This run uses the IHP SG13G2 PDK with a modified .lib file. The gates' delay, capacitance and power values were changed, so the results differ from those of the original IHP SG13G2. The other PDK files (.lef, .gds, wire RC) are unchanged.

**src/rtl/util_axis_sfifo.sv**
```systemverilog
// util_axis_sfifo
// Single-clock AXI-Stream FIFO with a registered output stage. Beats carry
// tdata/tkeep/tlast/tuser/tdest together. In packet mode the read side only
// presents beats once a complete packet (tlast) has been stored. The one
// exception is a packet larger than the FIFO: it is released so it cannot
// deadlock.
//
// Ports
//   aclk, arstn            clock (rising edge), asynchronous active-low reset
//   s_axis_*               write stream (tready is registered)
//   m_axis_*               read stream (fields come from the output register)
//   data_count             beats accepted but not yet delivered
//   pkt_count              tlast beats accepted but not yet delivered
//   full, empty            count == FIFO_DEPTH / count == 0
//   almost_full            count >= ALMOST_FULL
//   almost_empty           count <= ALMOST_EMPTY
module util_axis_sfifo #(
   parameter int FIFO_DEPTH   = 256,
   parameter int COUNT_WIDTH  = 9,
   parameter int BUS_WIDTH    = 1,
   parameter int USER_WIDTH   = 1,
   parameter int DEST_WIDTH   = 1,
   parameter int PACKET_MODE  = 0,
   parameter int ALMOST_FULL  = FIFO_DEPTH - 4,
   parameter int ALMOST_EMPTY = 4
) (
   input  logic                     aclk,
   input  logic                     arstn,
   input  logic                     s_axis_tvalid,
   output logic                     s_axis_tready,
   input  logic [8*BUS_WIDTH-1:0]   s_axis_tdata,
   input  logic [BUS_WIDTH-1:0]     s_axis_tkeep,
   input  logic                     s_axis_tlast,
   input  logic [USER_WIDTH-1:0]    s_axis_tuser,
   input  logic [DEST_WIDTH-1:0]    s_axis_tdest,
   output logic                     m_axis_tvalid,
   input  logic                     m_axis_tready,
   output logic [8*BUS_WIDTH-1:0]   m_axis_tdata,
   output logic [BUS_WIDTH-1:0]     m_axis_tkeep,
   output logic                     m_axis_tlast,
   output logic [USER_WIDTH-1:0]    m_axis_tuser,
   output logic [DEST_WIDTH-1:0]    m_axis_tdest,
   output logic [COUNT_WIDTH-1:0]   data_count,
   output logic [COUNT_WIDTH-1:0]   pkt_count,
   output logic                     full,
   output logic                     empty,
   output logic                     almost_full,
   output logic                     almost_empty
);

   localparam int ADDR_WIDTH = $clog2(FIFO_DEPTH);
   localparam int BEAT_WIDTH = 8*BUS_WIDTH + BUS_WIDTH + 1 + USER_WIDTH + DEST_WIDTH;
   localparam logic [COUNT_WIDTH-1:0] DEPTH_C = COUNT_WIDTH'(FIFO_DEPTH);
   localparam logic [COUNT_WIDTH-1:0] AF_C    = COUNT_WIDTH'(ALMOST_FULL);
   localparam logic [COUNT_WIDTH-1:0] AE_C    = COUNT_WIDTH'(ALMOST_EMPTY);
   localparam logic [COUNT_WIDTH-1:0] ONE_C   = COUNT_WIDTH'(1);

   logic [BEAT_WIDTH-1:0]  mem [FIFO_DEPTH];
   logic [ADDR_WIDTH-1:0]  wr_ptr;
   logic [ADDR_WIDTH-1:0]  rd_ptr;
   logic [BEAT_WIDTH-1:0]  s_beat;
   logic [BEAT_WIDTH-1:0]  out_beat;
   logic                   out_valid;
   logic                   release_q;
   logic                   accept;
   logic                   deliver;
   logic                   mem_avail;
   logic                   load_out;
   logic                   accept_last;
   logic                   deliver_last;
   logic [COUNT_WIDTH-1:0] count_next;
   logic [COUNT_WIDTH-1:0] pkt_next;

   assign s_beat = {s_axis_tlast, s_axis_tdest, s_axis_tuser, s_axis_tkeep, s_axis_tdata};
   assign {m_axis_tlast, m_axis_tdest, m_axis_tuser, m_axis_tkeep, m_axis_tdata} = out_beat;

   // In packet mode the output register is hidden until its packet is complete
   // (any stored tlast means the head packet is complete, since order is kept)
   // or the oversize-packet release is active.
   assign m_axis_tvalid = (PACKET_MODE != 0) ? (out_valid & ((pkt_count != '0) | release_q))
                                             : out_valid;

   assign accept       = s_axis_tvalid & s_axis_tready;
   assign deliver      = m_axis_tvalid & m_axis_tready;
   assign accept_last  = accept & s_axis_tlast;
   assign deliver_last = deliver & m_axis_tlast;

   // data_count includes the output register, so the memory holds something
   // exactly when the count exceeds the output register's own contribution.
   // Beats written this edge are not visible yet, which gives the one-cycle
   // latency and rules out fall-through.
   assign mem_avail = (data_count != {{(COUNT_WIDTH-1){1'b0}}, out_valid});
   assign load_out  = mem_avail & (~out_valid | deliver);

   // Next-state beat and packet counts.
   always_comb begin
      count_next = data_count;
      pkt_next   = pkt_count;
      case ({accept, deliver})
         2'b10:   count_next = data_count + ONE_C;
         2'b01:   count_next = data_count - ONE_C;
         default: count_next = data_count;
      endcase
      case ({accept_last, deliver_last})
         2'b10:   pkt_next = pkt_count + ONE_C;
         2'b01:   pkt_next = pkt_count - ONE_C;
         default: pkt_next = pkt_count;
      endcase
   end

   // Storage array; no reset, since the pointers define what is valid.
   always_ff @(posedge aclk) begin
      if (accept) begin
         mem[wr_ptr] <= s_beat;
      end
   end

   // Pointers and output register.
   always_ff @(posedge aclk or negedge arstn) begin
      if (!arstn) begin
         wr_ptr    <= '0;
         rd_ptr    <= '0;
         out_valid <= 1'b0;
         out_beat  <= '0;
      end else begin
         if (accept) begin
            wr_ptr <= wr_ptr + 1'b1;
         end
         if (load_out) begin
            rd_ptr    <= rd_ptr + 1'b1;
            out_valid <= 1'b1;
            out_beat  <= mem[rd_ptr];
         end else if (deliver) begin
            out_valid <= 1'b0;
         end
      end
   end

   // Counts, flags and tready, all registered from next-state counts.
   always_ff @(posedge aclk or negedge arstn) begin
      if (!arstn) begin
         data_count    <= '0;
         pkt_count     <= '0;
         s_axis_tready <= 1'b0;
         full          <= 1'b0;
         empty         <= 1'b1;
         almost_full   <= 1'b0;
         almost_empty  <= 1'b1;
      end else begin
         data_count    <= count_next;
         pkt_count     <= pkt_next;
         s_axis_tready <= (count_next < DEPTH_C);
         full          <= (count_next == DEPTH_C);
         empty         <= (count_next == '0);
         almost_full   <= (count_next >= AF_C);
         almost_empty  <= (count_next <= AE_C);
      end
   end

   // Oversize-packet escape. A full FIFO with no complete packet would never
   // drain, so it streams until the packet's tlast leaves.
   always_ff @(posedge aclk or negedge arstn) begin
      if (!arstn) begin
         release_q <= 1'b0;
      end else if (PACKET_MODE != 0) begin
         if (deliver_last) begin
            release_q <= 1'b0;
         end else if ((count_next == DEPTH_C) && (pkt_next == '0)) begin
            release_q <= 1'b1;
         end
      end
   end

endmodule
```
**config.mk**
```make
export PLATFORM = ihp-sg13g2
export DESIGN_NAME = util_axis_sfifo
export DESIGN_NICKNAME = d
export VERILOG_FILES = /design/src/rtl/util_axis_sfifo.sv
export SDC_FILE = /design/constraint.sdc
export NUM_CORES = 2
export LEC_CHECK = 0
export ABC_AREA = 1
export BUFFER_PORTS_ARGS = -buffer_cell sg13g2_buf_2
export CORE_ASPECT_RATIO = 0.7
export CORE_MARGIN = 17
export CORE_UTILIZATION = 60
export DETAILED_ROUTE_END_ITERATION = 12
export LIB_FILES = /design/modified/sg13g2_stdcell_typ_1p20V_25C.lib
export PLACE_DENSITY = 0.8
export SLEW_MARGIN = 20
export SYNTH_ARGS = -nofsm -noshare
export SYNTH_HDL_FRONTEND = slang
export SYNTH_SLANG_ARGS = --single-unit
```
**constraint.sdc**
```tcl
create_clock -name aclk -period 1.3 [get_ports aclk]
set_input_delay 0.195 -clock aclk [delete_from_list [all_inputs] [get_ports aclk]]
set_output_delay 0.195 -clock aclk [all_outputs]
set_load 0.05 [all_outputs]
```
**ihp-sg13g2_excerpts/config.mk**
```make
# From ihp-sg13g2/config.mk (excerpt)
# A value set with ?= is a default, which the design's own settings replace.
export DONT_USE_CELLS += \
sg13g2_lgcp_1 \
sg13g2_sighold \
sg13g2_slgcp_1 \
sg13g2_dfrbp_2
export CORE_MARGIN ?= 17.5
export PLACE_DENSITY ?= 0.65
export MIN_ROUTING_LAYER    ?= Metal2
export MAX_ROUTING_LAYER    ?= Metal5
```
**ihp-sg13g2_excerpts/tech.lef**
```lef
# From ihp-sg13g2/lef/sg13g2_tech.lef (excerpt)
LAYER Metal1
  TYPE ROUTING ;
  DIRECTION HORIZONTAL ;
  PITCH 0.42 ;
  WIDTH 0.16 ;
END Metal1
LAYER Metal2
  TYPE ROUTING ;
  DIRECTION VERTICAL ;
  PITCH 0.48 ;
  WIDTH 0.20 ;
END Metal2
LAYER Metal3
  TYPE ROUTING ;
  DIRECTION HORIZONTAL ;
  PITCH 0.42 ;
  WIDTH 0.20 ;
END Metal3
LAYER Metal4
  TYPE ROUTING ;
  DIRECTION VERTICAL ;
  PITCH 0.48 ;
  WIDTH 0.20 ;
END Metal4
LAYER Metal5
  TYPE ROUTING ;
  DIRECTION HORIZONTAL ;
  PITCH 0.42 ;
  WIDTH 0.20 ;
END Metal5
# From ihp-sg13g2/lef/sg13g2_stdcell.lef (excerpt)
SITE CoreSite
  CLASS CORE ;
  SIZE 0.48 BY 3.78 ;
END CoreSite
```
**ihp-sg13g2_excerpts/setRC.tcl**
```tcl
# From ihp-sg13g2/setRC.tcl (excerpt)
# Resistance in kohm and capacitance in pF, per um of wire. Final timing uses extracted values instead.
set_layer_rc -layer Metal2 -resistance 2.53519E-03 -capacitance 1.69121E-04
set_layer_rc -layer Metal3 -resistance 1.54329E-03 -capacitance 1.82832E-04
set_layer_rc -layer Metal4 -resistance 6.31424E-04 -capacitance 1.66454E-04
set_layer_rc -layer Metal5 -resistance 6.84051E-04 -capacitance 8.57431E-05
set_wire_rc -signal -resistance 2.07259E-03 -capacitance 1.73072E-04
set_wire_rc -clock -resistance 2.48603E-03 -capacitance 1.44812E-04
```
**ihp-sg13g2_excerpts/modified/cells.lib**
```liberty
/* modified .lib (not the original values) */
/* Excerpt of the modified library that the flow read. It holds, for a selection of cell families,
   the type with the most instances after synthesis. It also covers part of the worst setup path
   after synthesis. Delay tables are given for some arcs of that path, cut to the rows and columns
   near its slews and loads. Where several tables fit an arc's edges, the slowest sets its delay;
   tables that set no delay on this path are left out. The other tables are samples, cut to their
   first index points. Other cells, attributes and tables are omitted. */
/* /design/modified/sg13g2_stdcell_typ_1p20V_25C.lib (modified) */
library (sg13g2_stdcell_typ_1p20V_25C) {
  delay_model : table_lookup;
  capacitive_load_unit (1,pf);
  leakage_power_unit : "1pW";
  time_unit : "1ns";
  voltage_unit : "1V";
  input_threshold_pct_fall : 50;
  input_threshold_pct_rise : 50;
  nom_voltage : 1.2;
  output_threshold_pct_fall : 50;
  output_threshold_pct_rise : 50;
  slew_lower_threshold_pct_fall : 20;
  slew_lower_threshold_pct_rise : 20;
  slew_upper_threshold_pct_fall : 80;
  slew_upper_threshold_pct_rise : 80;
  power_lut_template (POWER_7x7ds1) {
    variable_1 : input_transition_time;
    variable_2 : total_output_net_capacitance;
  }
  lu_table_template (TIMING_DELAY_7x7ds1) {
    variable_1 : input_net_transition;
    variable_2 : total_output_net_capacitance;
  }
  power_lut_template (passive_POWER_7x1ds1) {
    variable_1 : input_transition_time;
  }
  cell (sg13g2_a21oi_1) {
    area : 9.072;
    cell_leakage_power : 114.477;
    pin (Y) {
      direction : "output";
      function : "!((A1*A2)+B1)";
      internal_power () {
        related_pin : "B1";
        rise_power (POWER_7x7ds1) {
          index_1 ("0.0186, 0.0966");
          index_2 ("0.001, 0.0234, 0.039");
          values ( \
            "0.00262369, 0.00314717, 0.00309888", \
            "0.00255414, 0.00285601, 0.0029122" \
          );
        }
      }
    }
    pin (A1) {
      direction : "input";
      capacitance : 0.00295364;
    }
    pin (A2) {
      direction : "input";
      capacitance : 0.0029885;
    }
    pin (B1) {
      direction : "input";
      capacitance : 0.00282072;
    }
  }
  cell (sg13g2_a21oi_2) {
    area : 14.5152;
    pin (Y) {
      direction : "output";
      function : "!((A1*A2)+B1)";
      timing () {
        related_pin : "B1";
        timing_sense : negative_unate;
        timing_type : combinational;
        when : "(A1 * !A2)";
        cell_rise (TIMING_DELAY_7x7ds1) {
          index_1 ("0.0186, 0.0966");
          index_2 ("0.001, 0.0468");
          values ( \
            "0.0289434, 0.127583", \
            "0.0475591, 0.152952" \
          );
        }
      }
    }
    pin (A1) {
      direction : "input";
      capacitance : 0.00569678;
    }
    pin (A2) {
      direction : "input";
      capacitance : 0.00595867;
    }
    pin (B1) {
      direction : "input";
      capacitance : 0.00552731;
    }
  }
  cell (sg13g2_and2_1) {
    area : 9.072;
    cell_leakage_power : 225.68;
    pin (X) {
      direction : "output";
      function : "(A*B)";
      timing () {
        related_pin : "A";
        timing_sense : positive_unate;
        timing_type : combinational;
        cell_rise (TIMING_DELAY_7x7ds1) {
          index_1 ("0.0186, 0.0966, 0.174");
          index_2 ("0.001, 0.0234, 0.039");
          values ( \
            "0.0503861, 0.102662, 0.135877", \
            "0.0748503, 0.127866, 0.161023", \
            "0.0909044, 0.144548, 0.177876" \
          );
        }
      }
    }
    pin (A) {
      direction : "input";
      capacitance : 0.00264426;
    }
    pin (B) {
      direction : "input";
      capacitance : 0.00263756;
    }
  }
  cell (sg13g2_buf_16) {
    area : 45.36;
    pin (X) {
      direction : "output";
      function : "A";
      timing () {
        related_pin : "A";
        timing_sense : positive_unate;
        timing_type : combinational;
        cell_rise (TIMING_DELAY_7x7ds1) {
          index_1 ("0.0186, 0.0966");
          index_2 ("0.001, 0.3744");
          values ( \
            "0.0470145, 0.109151", \
            "0.0786324, 0.141772" \
          );
        }
      }
    }
    pin (A) {
      direction : "input";
      capacitance : 0.0134694;
    }
  }
  cell (sg13g2_buf_2) {
    area : 9.072;
    cell_leakage_power : 281.395;
    pin (X) {
      direction : "output";
      function : "A";
    }
    pin (A) {
      direction : "input";
      capacitance : 0.00206922;
    }
  }
  cell (sg13g2_dfrbpq_1) {
    area : 48.9888;
    cell_leakage_power : 908.718;
    pin (Q) {
      direction : "output";
      function : "IQ";
      timing () {
        related_pin : "CLK";
        timing_sense : non_unate;
        timing_type : rising_edge;
        cell_rise (TIMING_DELAY_7x7ds1) {
          index_1 ("0.0186, 0.0966");
          index_2 ("0.039, 0.0648");
          values ( \
            "0.150977, 0.191943", \
            "0.172786, 0.213548" \
          );
        }
      }
    }
    pin (CLK) {
      direction : "input";
      capacitance : 0.00252041;
      internal_power () {
        rise_power (passive_POWER_7x1ds1) {
          index_1 ("0.0186, 0.0966");
          values ( \
            "0.0082851, 0.00799537" \
          );
        }
      }
    }
    pin (D) {
      direction : "input";
      capacitance : 0.00129185;
    }
    pin (RESET_B) {
      direction : "input";
      capacitance : 0.00462886;
    }
    ff (IQ,IQN) {
      clear : "RESET_B'";
      clocked_on : "CLK";
      next_state : "D";
    }
  }
  cell (sg13g2_inv_1) {
    area : 5.4432;
    cell_leakage_power : 73.0837;
    pin (Y) {
      direction : "output";
      function : "!(A)";
    }
    pin (A) {
      direction : "input";
      capacitance : 0.00223661;
    }
  }
  cell (sg13g2_inv_4) {
    area : 10.8864;
    pin (Y) {
      direction : "output";
      function : "!(A)";
      timing () {
        related_pin : "A";
        timing_sense : negative_unate;
        timing_type : combinational;
        cell_fall (TIMING_DELAY_7x7ds1) {
          index_1 ("0.0966, 0.174");
          index_2 ("0.001, 0.0936");
          values ( \
            "0.019508, 0.071783", \
            "0.0243597, 0.0924925" \
          );
        }
      }
    }
    pin (A) {
      direction : "input";
      capacitance : 0.00875246;
    }
  }
  cell (sg13g2_nand2_1) {
    area : 7.2576;
    cell_leakage_power : 109.682;
    pin (Y) {
      direction : "output";
      function : "!(A*B)";
    }
    pin (A) {
      direction : "input";
      capacitance : 0.00242418;
    }
    pin (B) {
      direction : "input";
      capacitance : 0.00250162;
    }
  }
  cell (sg13g2_nand2_2) {
    area : 10.8864;
    pin (Y) {
      direction : "output";
      function : "!(A*B)";
      timing () {
        related_pin : "A";
        timing_sense : negative_unate;
        timing_type : combinational;
        cell_fall (TIMING_DELAY_7x7ds1) {
          index_1 ("0.0186, 0.0966");
          index_2 ("0.001, 0.0468");
          values ( \
            "0.0294245, 0.136196", \
            "0.0515841, 0.180078" \
          );
        }
      }
    }
    pin (A) {
      direction : "input";
      capacitance : 0.00469696;
    }
    pin (B) {
      direction : "input";
      capacitance : 0.00479903;
    }
  }
  cell (sg13g2_nor2_1) {
    area : 7.2576;
    cell_leakage_power : 93.7036;
    pin (Y) {
      direction : "output";
      function : "!(A+B)";
      internal_power () {
        related_pin : "B";
        rise_power (POWER_7x7ds1) {
          index_1 ("0.0186, 0.0966");
          index_2 ("0.001, 0.0234");
          values ( \
            "0.00148145, 0.00175854", \
            "0.00142613, 0.00159055" \
          );
        }
      }
    }
    pin (A) {
      direction : "input";
      capacitance : 0.00294946;
    }
    pin (B) {
      direction : "input";
      capacitance : 0.00283149;
    }
  }
  cell (sg13g2_nor3_2) {
    area : 16.3296;
    pin (Y) {
      direction : "output";
      function : "!(A+B+C)";
      timing () {
        related_pin : "B";
        timing_sense : negative_unate;
        timing_type : combinational;
        cell_rise (TIMING_DELAY_7x7ds1) {
          index_1 ("0.0186, 0.0966");
          index_2 ("0.001, 0.0468, 0.078");
          values ( \
            "0.0407594, 0.169719, 0.256186", \
            "0.0562235, 0.188047, 0.274856" \
          );
        }
      }
    }
    pin (A) {
      direction : "input";
      capacitance : 0.0055869;
    }
    pin (B) {
      direction : "input";
      capacitance : 0.00557925;
    }
    pin (C) {
      direction : "input";
      capacitance : 0.00540469;
    }
  }
  cell (sg13g2_o21ai_1) {
    area : 9.072;
    cell_leakage_power : 122.841;
    pin (Y) {
      direction : "output";
      function : "!((A1+A2)*B1)";
      timing () {
        related_pin : "A1";
        timing_sense : negative_unate;
        timing_type : combinational;
        cell_rise (TIMING_DELAY_7x7ds1) {
          index_1 ("0.0186, 0.0966");
          index_2 ("0.001, 0.0234");
          values ( \
            "0.0501311, 0.16772", \
            "0.0715112, 0.192024" \
          );
        }
      }
    }
    pin (A1) {
      direction : "input";
      capacitance : 0.00310183;
    }
    pin (A2) {
      direction : "input";
      capacitance : 0.00307335;
    }
    pin (B1) {
      direction : "input";
      capacitance : 0.00295286;
    }
  }
  cell (sg13g2_tiehi) {
    area : 7.2576;
    cell_leakage_power : 58.0661;
    pin (L_HI) {
      direction : "output";
      function : "1";
    }
  }
  cell (sg13g2_xnor2_1) {
    area : 14.5152;
    cell_leakage_power : 259.04;
    pin (Y) {
      direction : "output";
      function : "!(A^B)";
      timing () {
        related_pin : "B";
        timing_sense : non_unate;
        timing_type : combinational;
        cell_rise (TIMING_DELAY_7x7ds1) {
          index_1 ("0.0186, 0.0966");
          index_2 ("0.001, 0.0234");
          values ( \
            "0.0405404, 0.154981", \
            "0.0648776, 0.185952" \
          );
        }
      }
    }
    pin (A) {
      direction : "input";
      capacitance : 0.00511583;
    }
    pin (B) {
      direction : "input";
      capacitance : 0.00463036;
    }
  }
}
```
Results with the modified .lib:
After elaboration in Yosys (flattened, before gate mapping)
Memory sizes are Yosys's and may differ from the RTL's. A register that Yosys moved wholly into a read port is not among the register bits.
Index checks and enable logic that the tools add are counted.
{"block": "totals", "ramBits": 3072, "elab_cells": 43, "mem_count": 1, "input_bits": 16, "out_inout_bits": 36, "regBits": 40}
{"memory": "mem", "words": 256, "word_bits": 12, "read_ports": 1, "rd_clocked_by_memory_dff": 1, "wr": 1, "line": "58", "rtl": "logic [BEAT_WIDTH-1:0] mem [FIFO_DEPTH];"}
{"block": "op_classes", "magnitude_cmp": 3, "muxes": 6, "add_sub_neg": 6, "reduce_logical": 4, "n_bitwise": 7, "eq_ne": 6}
{"op": "case mux 9 bit (2 select lines)", "count": 2}
{"op": "adder 9 x 1 -> 9 bit, second input constant", "count": 2}
{"op": "subtractor 9 x 1 -> 9 bit, second input constant", "count": 2}
{"op": "adder 8 x 1 -> 8 bit, second input constant", "count": 2}
{"op": "equality test 9 bit, second input constant", "count": 1}
{"op": ">= comparator 9 x 8 -> 1 bit, second input constant", "count": 1}
{"op": "less-or-equal comparator 9 x 3 -> 1 bit, second input constant", "count": 1}
{"op": "zero test 9 bit", "count": 1}
{"op": "< comparator 9 bit, second input constant", "count": 1}
{"op": "inequality test 9 x 1 -> 1 bit", "count": 1}
{"op": "bitwise AND 1 bit", "count": 5}
{"op": "equality test 2 x 1 -> 1 bit, second input constant", "count": 2}
{"op": "equality test 2 bit, second input constant", "count": 2}
{"op": "two-way mux 1 bit", "count": 4}
{"op": "nonzero test 2 bit", "count": 2}
{"op": "zero test 1 bit", "count": 1}
{"op": "inverter 1 bit", "count": 1}
{"op": "bitwise OR 1 bit", "count": 1}

Depth between registers and ports, before layout
{"block": "logic_depth", "depth_word": 4, "mapped_depth": 20, "mapped_depth_nobuf": 19}

Worst setup path after synthesis
Ideal clock, no wire load.
{"block": "synth_path", "path_kind": "register to register", "startpoint": "register out_valid, in the netlist m_axis_tvalid", "endpoint": "register almost_empty", "slack_ns": 0.259, "path_buffers": 2, "setup_ns": 0.065, "arrival_ns": 0.975, "synth_period_minus_slack_ns": 1.041, "required_ns": 1.235, "stages_incl_launch_ff": 16, "cell_sequence": "dfrbpq_1 buf_8 nand2_2 nor2_2 buf_16 xnor2_1 nand2_2 nor3_2 nor2_2 inv_4 a21oi_2 a21oi_2 xnor2_1 inv_4 nor4_2 inv_1"}
{"block": "synth_between", "elab_chain_cells": 4, "elab_cells_between_ends": 5, "classes_between": "order compare (1); eq/ne (2); mux (1); bitwise (1)"}
{"element": "start, declared", "line": "63", "rtl": "logic out_valid;"}
{"element": "start signal, assigned", "line": "123", "rtl": "out_valid <= 1'b0;"}
{"element": "start signal, assigned", "line": "131", "rtl": "out_valid <= 1'b1;"}
{"element": "start signal, assigned", "line": "134", "rtl": "out_valid <= 1'b0;"}
{"element": "bitwise AND 1 bit *", "line": "84", "rtl": "assign deliver = m_axis_tvalid & m_axis_tready;"}
{"element": "equality test 2 x 1 -> 1 bit or equality test 2 bit (tied branches)", "line": "99", "rtl": "case ({accept, deliver})"}
{"element": "case mux 9 bit (2 select lines) *", "line": "99"}
{"element": "via count_next[8]", "line": "71", "rtl": "logic [COUNT_WIDTH-1:0] count_next;"}
{"element": "less-or-equal comparator 9 x 3 -> 1 bit *", "line": "156", "rtl": "almost_empty <= (count_next <= AE_C);"}
{"element": "end signal, assigned", "line": "156"}
{"element": "end, declared", "line": "48", "rtl": "output logic almost_empty"}
Mark *: on every way through the listed nets, which the timed path passes. The rest lies on a longest branch.
A chain may end at the register's enable or synchronous reset.

Cells and area after synthesis, for the excerpt's cell types
{"lib_cell": "nor2_1", "count": 5095, "total_area_um2": 36977.5}
{"lib_cell": "a21oi_1", "count": 3192, "total_area_um2": 28957.8}
{"lib_cell": "dfrbpq_1", "count": 3124, "total_area_um2": 153041.0}
{"lib_cell": "buf_2", "count": 767, "total_area_um2": 6958.2}
{"lib_cell": "inv_1", "count": 280, "total_area_um2": 1524.1}
{"lib_cell": "nand2_1", "count": 22, "total_area_um2": 159.7}
{"lib_cell": "xnor2_1", "count": 20, "total_area_um2": 290.3}
{"lib_cell": "o21ai_1", "count": 15, "total_area_um2": 136.1}
{"lib_cell": "nor3_2", "count": 10, "total_area_um2": 163.3}
{"lib_cell": "and2_1", "count": 6, "total_area_um2": 54.4}
{"lib_cell": "a21oi_2", "count": 3, "total_area_um2": 43.5}
{"lib_cell": "inv_4", "count": 3, "total_area_um2": 32.7}
{"lib_cell": "nand2_2", "count": 3, "total_area_um2": 32.7}
{"lib_cell": "buf_16", "count": 1, "total_area_um2": 45.4}
{"lib_cell": "tiehi", "count": 1, "total_area_um2": 7.3}
{"lib_cell": "other types (17)", "count": 4582, "total_area_um2": 45306.6}
{"lib_cell": "all cells", "count": 17124, "total_area_um2": 273730.5}

Cell delays on the worst setup path before layout
Ideal clock, no wire load.
{"block": "synth_launch", "path_kind": "register to register", "launch_clk_at_ns": 0.0000}
{"lib_cell": "dfrbpq_1", "pins": "CLK to Q", "edges": "rise to rise", "in_slew_ns": 0.0000, "load_pF": 0.0569, "arc_delay_ns": 0.1742, "t_out_ns": 0.1742}
{"lib_cell": "buf_8", "pins": "A to X", "edges": "rise to rise", "in_slew_ns": 0.1352, "load_pF": 0.0123, "arc_delay_ns": 0.0928, "t_out_ns": 0.2670}
{"lib_cell": "nand2_2", "pins": "A to Y", "edges": "rise to fall", "in_slew_ns": 0.0214, "load_pF": 0.0075, "arc_delay_ns": 0.0454, "t_out_ns": 0.3125}
{"lib_cell": "nor2_2", "pins": "B to Y", "edges": "fall to rise", "in_slew_ns": 0.0373, "load_pF": 0.0166, "arc_delay_ns": 0.0540, "t_out_ns": 0.3665}
{"lib_cell": "buf_16", "pins": "A to X", "edges": "rise to rise", "in_slew_ns": 0.0553, "load_pF": 0.0416, "arc_delay_ns": 0.0687, "t_out_ns": 0.4352}
{"lib_cell": "xnor2_1", "pins": "B to Y", "edges": "rise to rise", "in_slew_ns": 0.0218, "load_pF": 0.0100, "arc_delay_ns": 0.0875, "t_out_ns": 0.5226}
{"lib_cell": "nand2_2", "pins": "A to Y", "edges": "rise to fall", "in_slew_ns": 0.0962, "load_pF": 0.0056, "arc_delay_ns": 0.0643, "t_out_ns": 0.5870}
{"lib_cell": "nor3_2", "pins": "B to Y", "edges": "fall to rise", "in_slew_ns": 0.0459, "load_pF": 0.0056, "arc_delay_ns": 0.0592, "t_out_ns": 0.6461}
{"lib_cell": "nor2_2", "pins": "B to Y", "edges": "rise to fall", "in_slew_ns": 0.0465, "load_pF": 0.0114, "arc_delay_ns": 0.0270, "t_out_ns": 0.6731}
{"lib_cell": "inv_4", "pins": "A to Y", "edges": "fall to rise", "in_slew_ns": 0.0205, "load_pF": 0.0142, "arc_delay_ns": 0.0164, "t_out_ns": 0.6894}
{"lib_cell": "a21oi_2", "pins": "B1 to Y", "edges": "rise to fall", "in_slew_ns": 0.0137, "load_pF": 0.0054, "arc_delay_ns": 0.0172, "t_out_ns": 0.7066}
{"lib_cell": "a21oi_2", "pins": "B1 to Y", "edges": "fall to rise", "in_slew_ns": 0.0285, "load_pF": 0.0046, "arc_delay_ns": 0.0392, "t_out_ns": 0.7458}
{"lib_cell": "xnor2_1", "pins": "B to Y", "edges": "rise to rise", "in_slew_ns": 0.0337, "load_pF": 0.0157, "arc_delay_ns": 0.1212, "t_out_ns": 0.8670}
{"lib_cell": "inv_4", "pins": "A to Y", "edges": "rise to fall", "in_slew_ns": 0.1414, "load_pF": 0.0095, "arc_delay_ns": 0.0280, "t_out_ns": 0.8949}
{"lib_cell": "nor4_2", "pins": "C to Y", "edges": "fall to rise", "in_slew_ns": 0.0198, "load_pF": 0.0023, "arc_delay_ns": 0.0627, "t_out_ns": 0.9576}
{"lib_cell": "inv_1", "pins": "A to Y", "edges": "rise to fall", "in_slew_ns": 0.0521, "load_pF": 0.0013, "arc_delay_ns": 0.0178, "t_out_ns": 0.9755}
{"block": "synth_capture", "arrival_ns": 0.9755, "required_ns": 1.2348, "slack_ns": 0.2593}

Results with the modified .lib:
==> impl_metrics.json <==
{
  "status": "finished with violations",
  "violations": "setup timing",
  "cts_sinks": 3124,
  "pin_count": 52,
  "min_period_ps": 1405,
  "relSlewSlack": 0.8330,
  "cts_root_buf": "buf_16",
  "routed_wl_microns": 708300,
  "r2r_end": "out_beat[7]",
  "synth_cells": 17120,
  "ys_warn_count": 1,
  "r2r_slack_ps": -100,
  "overflow": 0,
  "min_to": "mem[89][2]",
  "finalMaxSlewViolations": 0,
  "antenna_found_initial": 7,
  "post-route-period-util": 1.081,
  "power.internal_mw": 184.2,
  "power.switching_mw": 75.20,
  "report.final.setup_viol": 20,
  "synth_area_per_cell_sq_um": 15.99,
  "avgRoutedWirePerCell_microns": 31.65,
  "timing.fmax_mhz": 711.9,
  "grt_usage": 0.1724,
  "netlist_area_sq_mm": 0.2737,
  "numCtsBuffers": 464,
  "hold_path_class": "flop to flop",
  "io_buffers": 51,
  "finalWorstSetupSlack_ps": -104.8,
  "wl_metal2_microns": 311200,
  "required_ps": 1610,
  "stdcell_count": 22380,
  "worstSetupPathType": "flop to flop",
  "dr_total_vias": 137400,
  "synthTopCellsByArea": "dfrbpq_1, nor2_1, a21oi_1, nor3_1, nor2b_1",
  "ant_nets": 0,
  "routabilityCongestion": 0.5390,
  "grt_pass1_wl_microns": 1035000,
  "wl_metal3_microns": 343100,
  "finalClockSkew_ps": 21.06,
  "dp.cells": 21870,
  "layout_common_cells": "nor2_1, a21oi_1, dfrbpq_1",
  "arrival_ps": 1710,
  "seq_power_share": 0.411,
  "dr.first_iter.drc_count": 10570,
  "highest_layer": "Metal5",
  "ys_seq_elements": 3124,
  "critical_path_peak_fanout": 7,
  "taps": 0,
  "max-cap-violations": 0,
  "dp_hpwl_microns": 536500,
  "seq_area_frac_synth": 0.5591,
  "start_kind": "flop",
  "hold_start": "mem[89][2]",
  "endpoint_kind": "flop",
  "finalHoldViolCount": 0,
  "mostFrequentLayoutCell": "nor2_1",
  "clock_latency_ps": 370,
  "vias_per_cell": 6.142,
  "core_area_sq_mm": 0.4514,
  "rsz0062_at_grt": "true",
  "worstMarginPinSlew_ps": 418.7,
  "p_per_area_mw_per_mm2": 770.2,
  "drt_pass1_iterations": 5,
  "final_nets": 22340,
  "layout-drive-gt1-share": 0.1279,
  "cts_tree": "done",
  "path_clk_slew_ps": 20,
  "post-synth-top-area-cell": "dfrbpq_1",
  "die_w_microns": 841.3,
  "p_comb_frac": 0.263,
  "cts.htree.levels": 6,
  "die_area_sq_mm": 0.5040,
  "worstHoldPathCells": 2,
  "drcViolationCount": 0,
  "drv_fanout": 0,
  "grt_pass1_vias": 135300,
  "wl_metal4_microns": 48730,
  "sw_frac_of_total": 0.2899,
  "area_delta_synth_final_pct": 23.03,
  "ir_worst_vdd_mv": 31.57,
  "power_mw": 259.4,
  "cts_buffer_depth": 4,
  "synth_top_area_share": 0.5591,
  "p_clk_frac": 0.326,
  "r2r_cells": 14,
  "initial_utilization": 0.6064,
  "rows": 148,
  "ys_types": 32,
  "grt_max_degree": 9,
  "p_leak_nw": 11460,
  "die_height_microns": 599.1,
  "reg2reg_from": "rd_ptr[2]"
}
registers in the layout (all words and copies together) (netlist names):
| signal | flops |
|---|---|
| almost_full | 1 |
| full | 1 |
| rd_ptr | 8 |
| almost_empty | 1 |
| mem | 3072 |
| s_axis_tready | 1 |
| m_axis_tvalid | 1 |
| pkt_count | 9 |
| out_beat | 12 |
| data_count | 9 |
| empty | 1 |
| wr_ptr | 8 |
final cells by class:
type                            count  area [sq um]
Timing Repair Buffer             3492         32320
Clock inverter                      1         10.89
Inverter                          287          1624
Antenna cell                        2         10.89
Sequential cell                  3124        153000
Fill cell                       18760        114600
Clock buffer                      513         23270
Multi-Input combinational cell  11890        104200
Tie cell                         3072         22300
through the flow:
step	setup WS [ps]	cell area (sq um)	TNS, ps	hold WS (ps)	utilization
5_1_grt	-189.5	336800	-1786	82.86	0.7460
3_5_place_dp	-858.6	305700	-54370	165.6	0.6773
3_3_place_gp	-847.6	305700	-38680	163.9	0.6773
6_report	-104.8	336800	-1095	169.1	0.7461
4_1_cts	-91.59	334700	-958.7	75.81	0.7414
2_1_floorplan	259.3	296000	0	159.2	-
power by group through the flow:
| stage | sequential (mW) | clock, mW | combinational [mW] |
|---|---|---|---|
| 5_1_grt | 107 | 87.1 | 72.5 |
| 4_1_cts | 106 | 83.7 | 63.7 |
| 2_1_floorplan | 107 | 0 | 30.5 |
| 3_3_place_gp | 107 | 0 | 56.6 |
| 3_5_place_dp | 107 | 0 | 57.5 |
| 6_report | 107 | 84.5 | 68.3 |
worst max-delay path, cell delays in order (launching register included):
cell	delay (ps)
dfrbpq_2	190
inv_4	60
buf_4	100
buf_4	90
buf_4	90
nor4_2	110
nor3_2	40
buf_2	80
nor3_1	80
nor3_2	40
nor3_2	190
buf_8	120
nor3_2	40
nor3_2	60
nor2_1	20
metal layers:
layer / track usage / vias to the layer above
Metal5: 0.003261 / -
Metal4: 0.01253 / 260
Metal3: 0.3095 / 6215
Metal2: 0.3688 / 64270
Metal1: - / 66700
worst max path at each step:
| stage | start | to | slack (ps) |
|---|---|---|---|
| 3_3_place_gp | rd_ptr[1] | out_beat[7] | -850 |
| 6_report | rd_ptr[2] | out_beat[7] | -100 |
| 3_5_place_dp | rd_ptr[1] | out_beat[9] | -860 |
| 2_1_floorplan | m_axis_tvalid | almost_empty | 260 |
| 5_1_grt | rd_ptr[0] | out_beat[9] | -190 |
| 4_1_cts | rd_ptr[1] | out_beat[9] | -90 |
cell families after synthesis:
| logic type | synth area share |
|---|---|
| AOI/OAI and AO/OA | 0.1161 |
| other | 0.00002651 |
| and+or+nand+nor | 0.2505 |
| xor gates and xnor gates | 0.001220 |
| DFF | 0.5591 |
| buffers and inverters | 0.07308 |
cell usage after synthesis:
cell	count
nor2_2	14
nand3_1	1
a21oi_1	3192
xnor2_1	20
nor3_1	1503
nor2b_2	3
and3_1	1
inv_1	280
xor2_1	3
inv_2	4
nor4_1	557
a221oi_1	131
tiehi	1
nor2_1	5095
nand4_1	1
a22oi_1	69
nor2b_1	1236
buf_16	1
and2_1	6
buf_2	767
nand2_1	22
o21ai_1	15
buf_4	437
inv_4	3
buf_1	585
nor3_2	10
nand2_2	3
nor4_2	1
nand3b_1	1
buf_8	35
dfrbpq_1	3124
a21oi_2	3
timing repair:
item / 4_1_cts / 5_1_grt
pin swaps: 79 / 67
setup buffers: 12 / 3
hold buffers: 15 / 0
setup endpoints to repair: 217 / 922
resized for setup: 908 / 393
endpoints found under the hold margin: 22 / 0
Power figures use the tool's default switching activity.
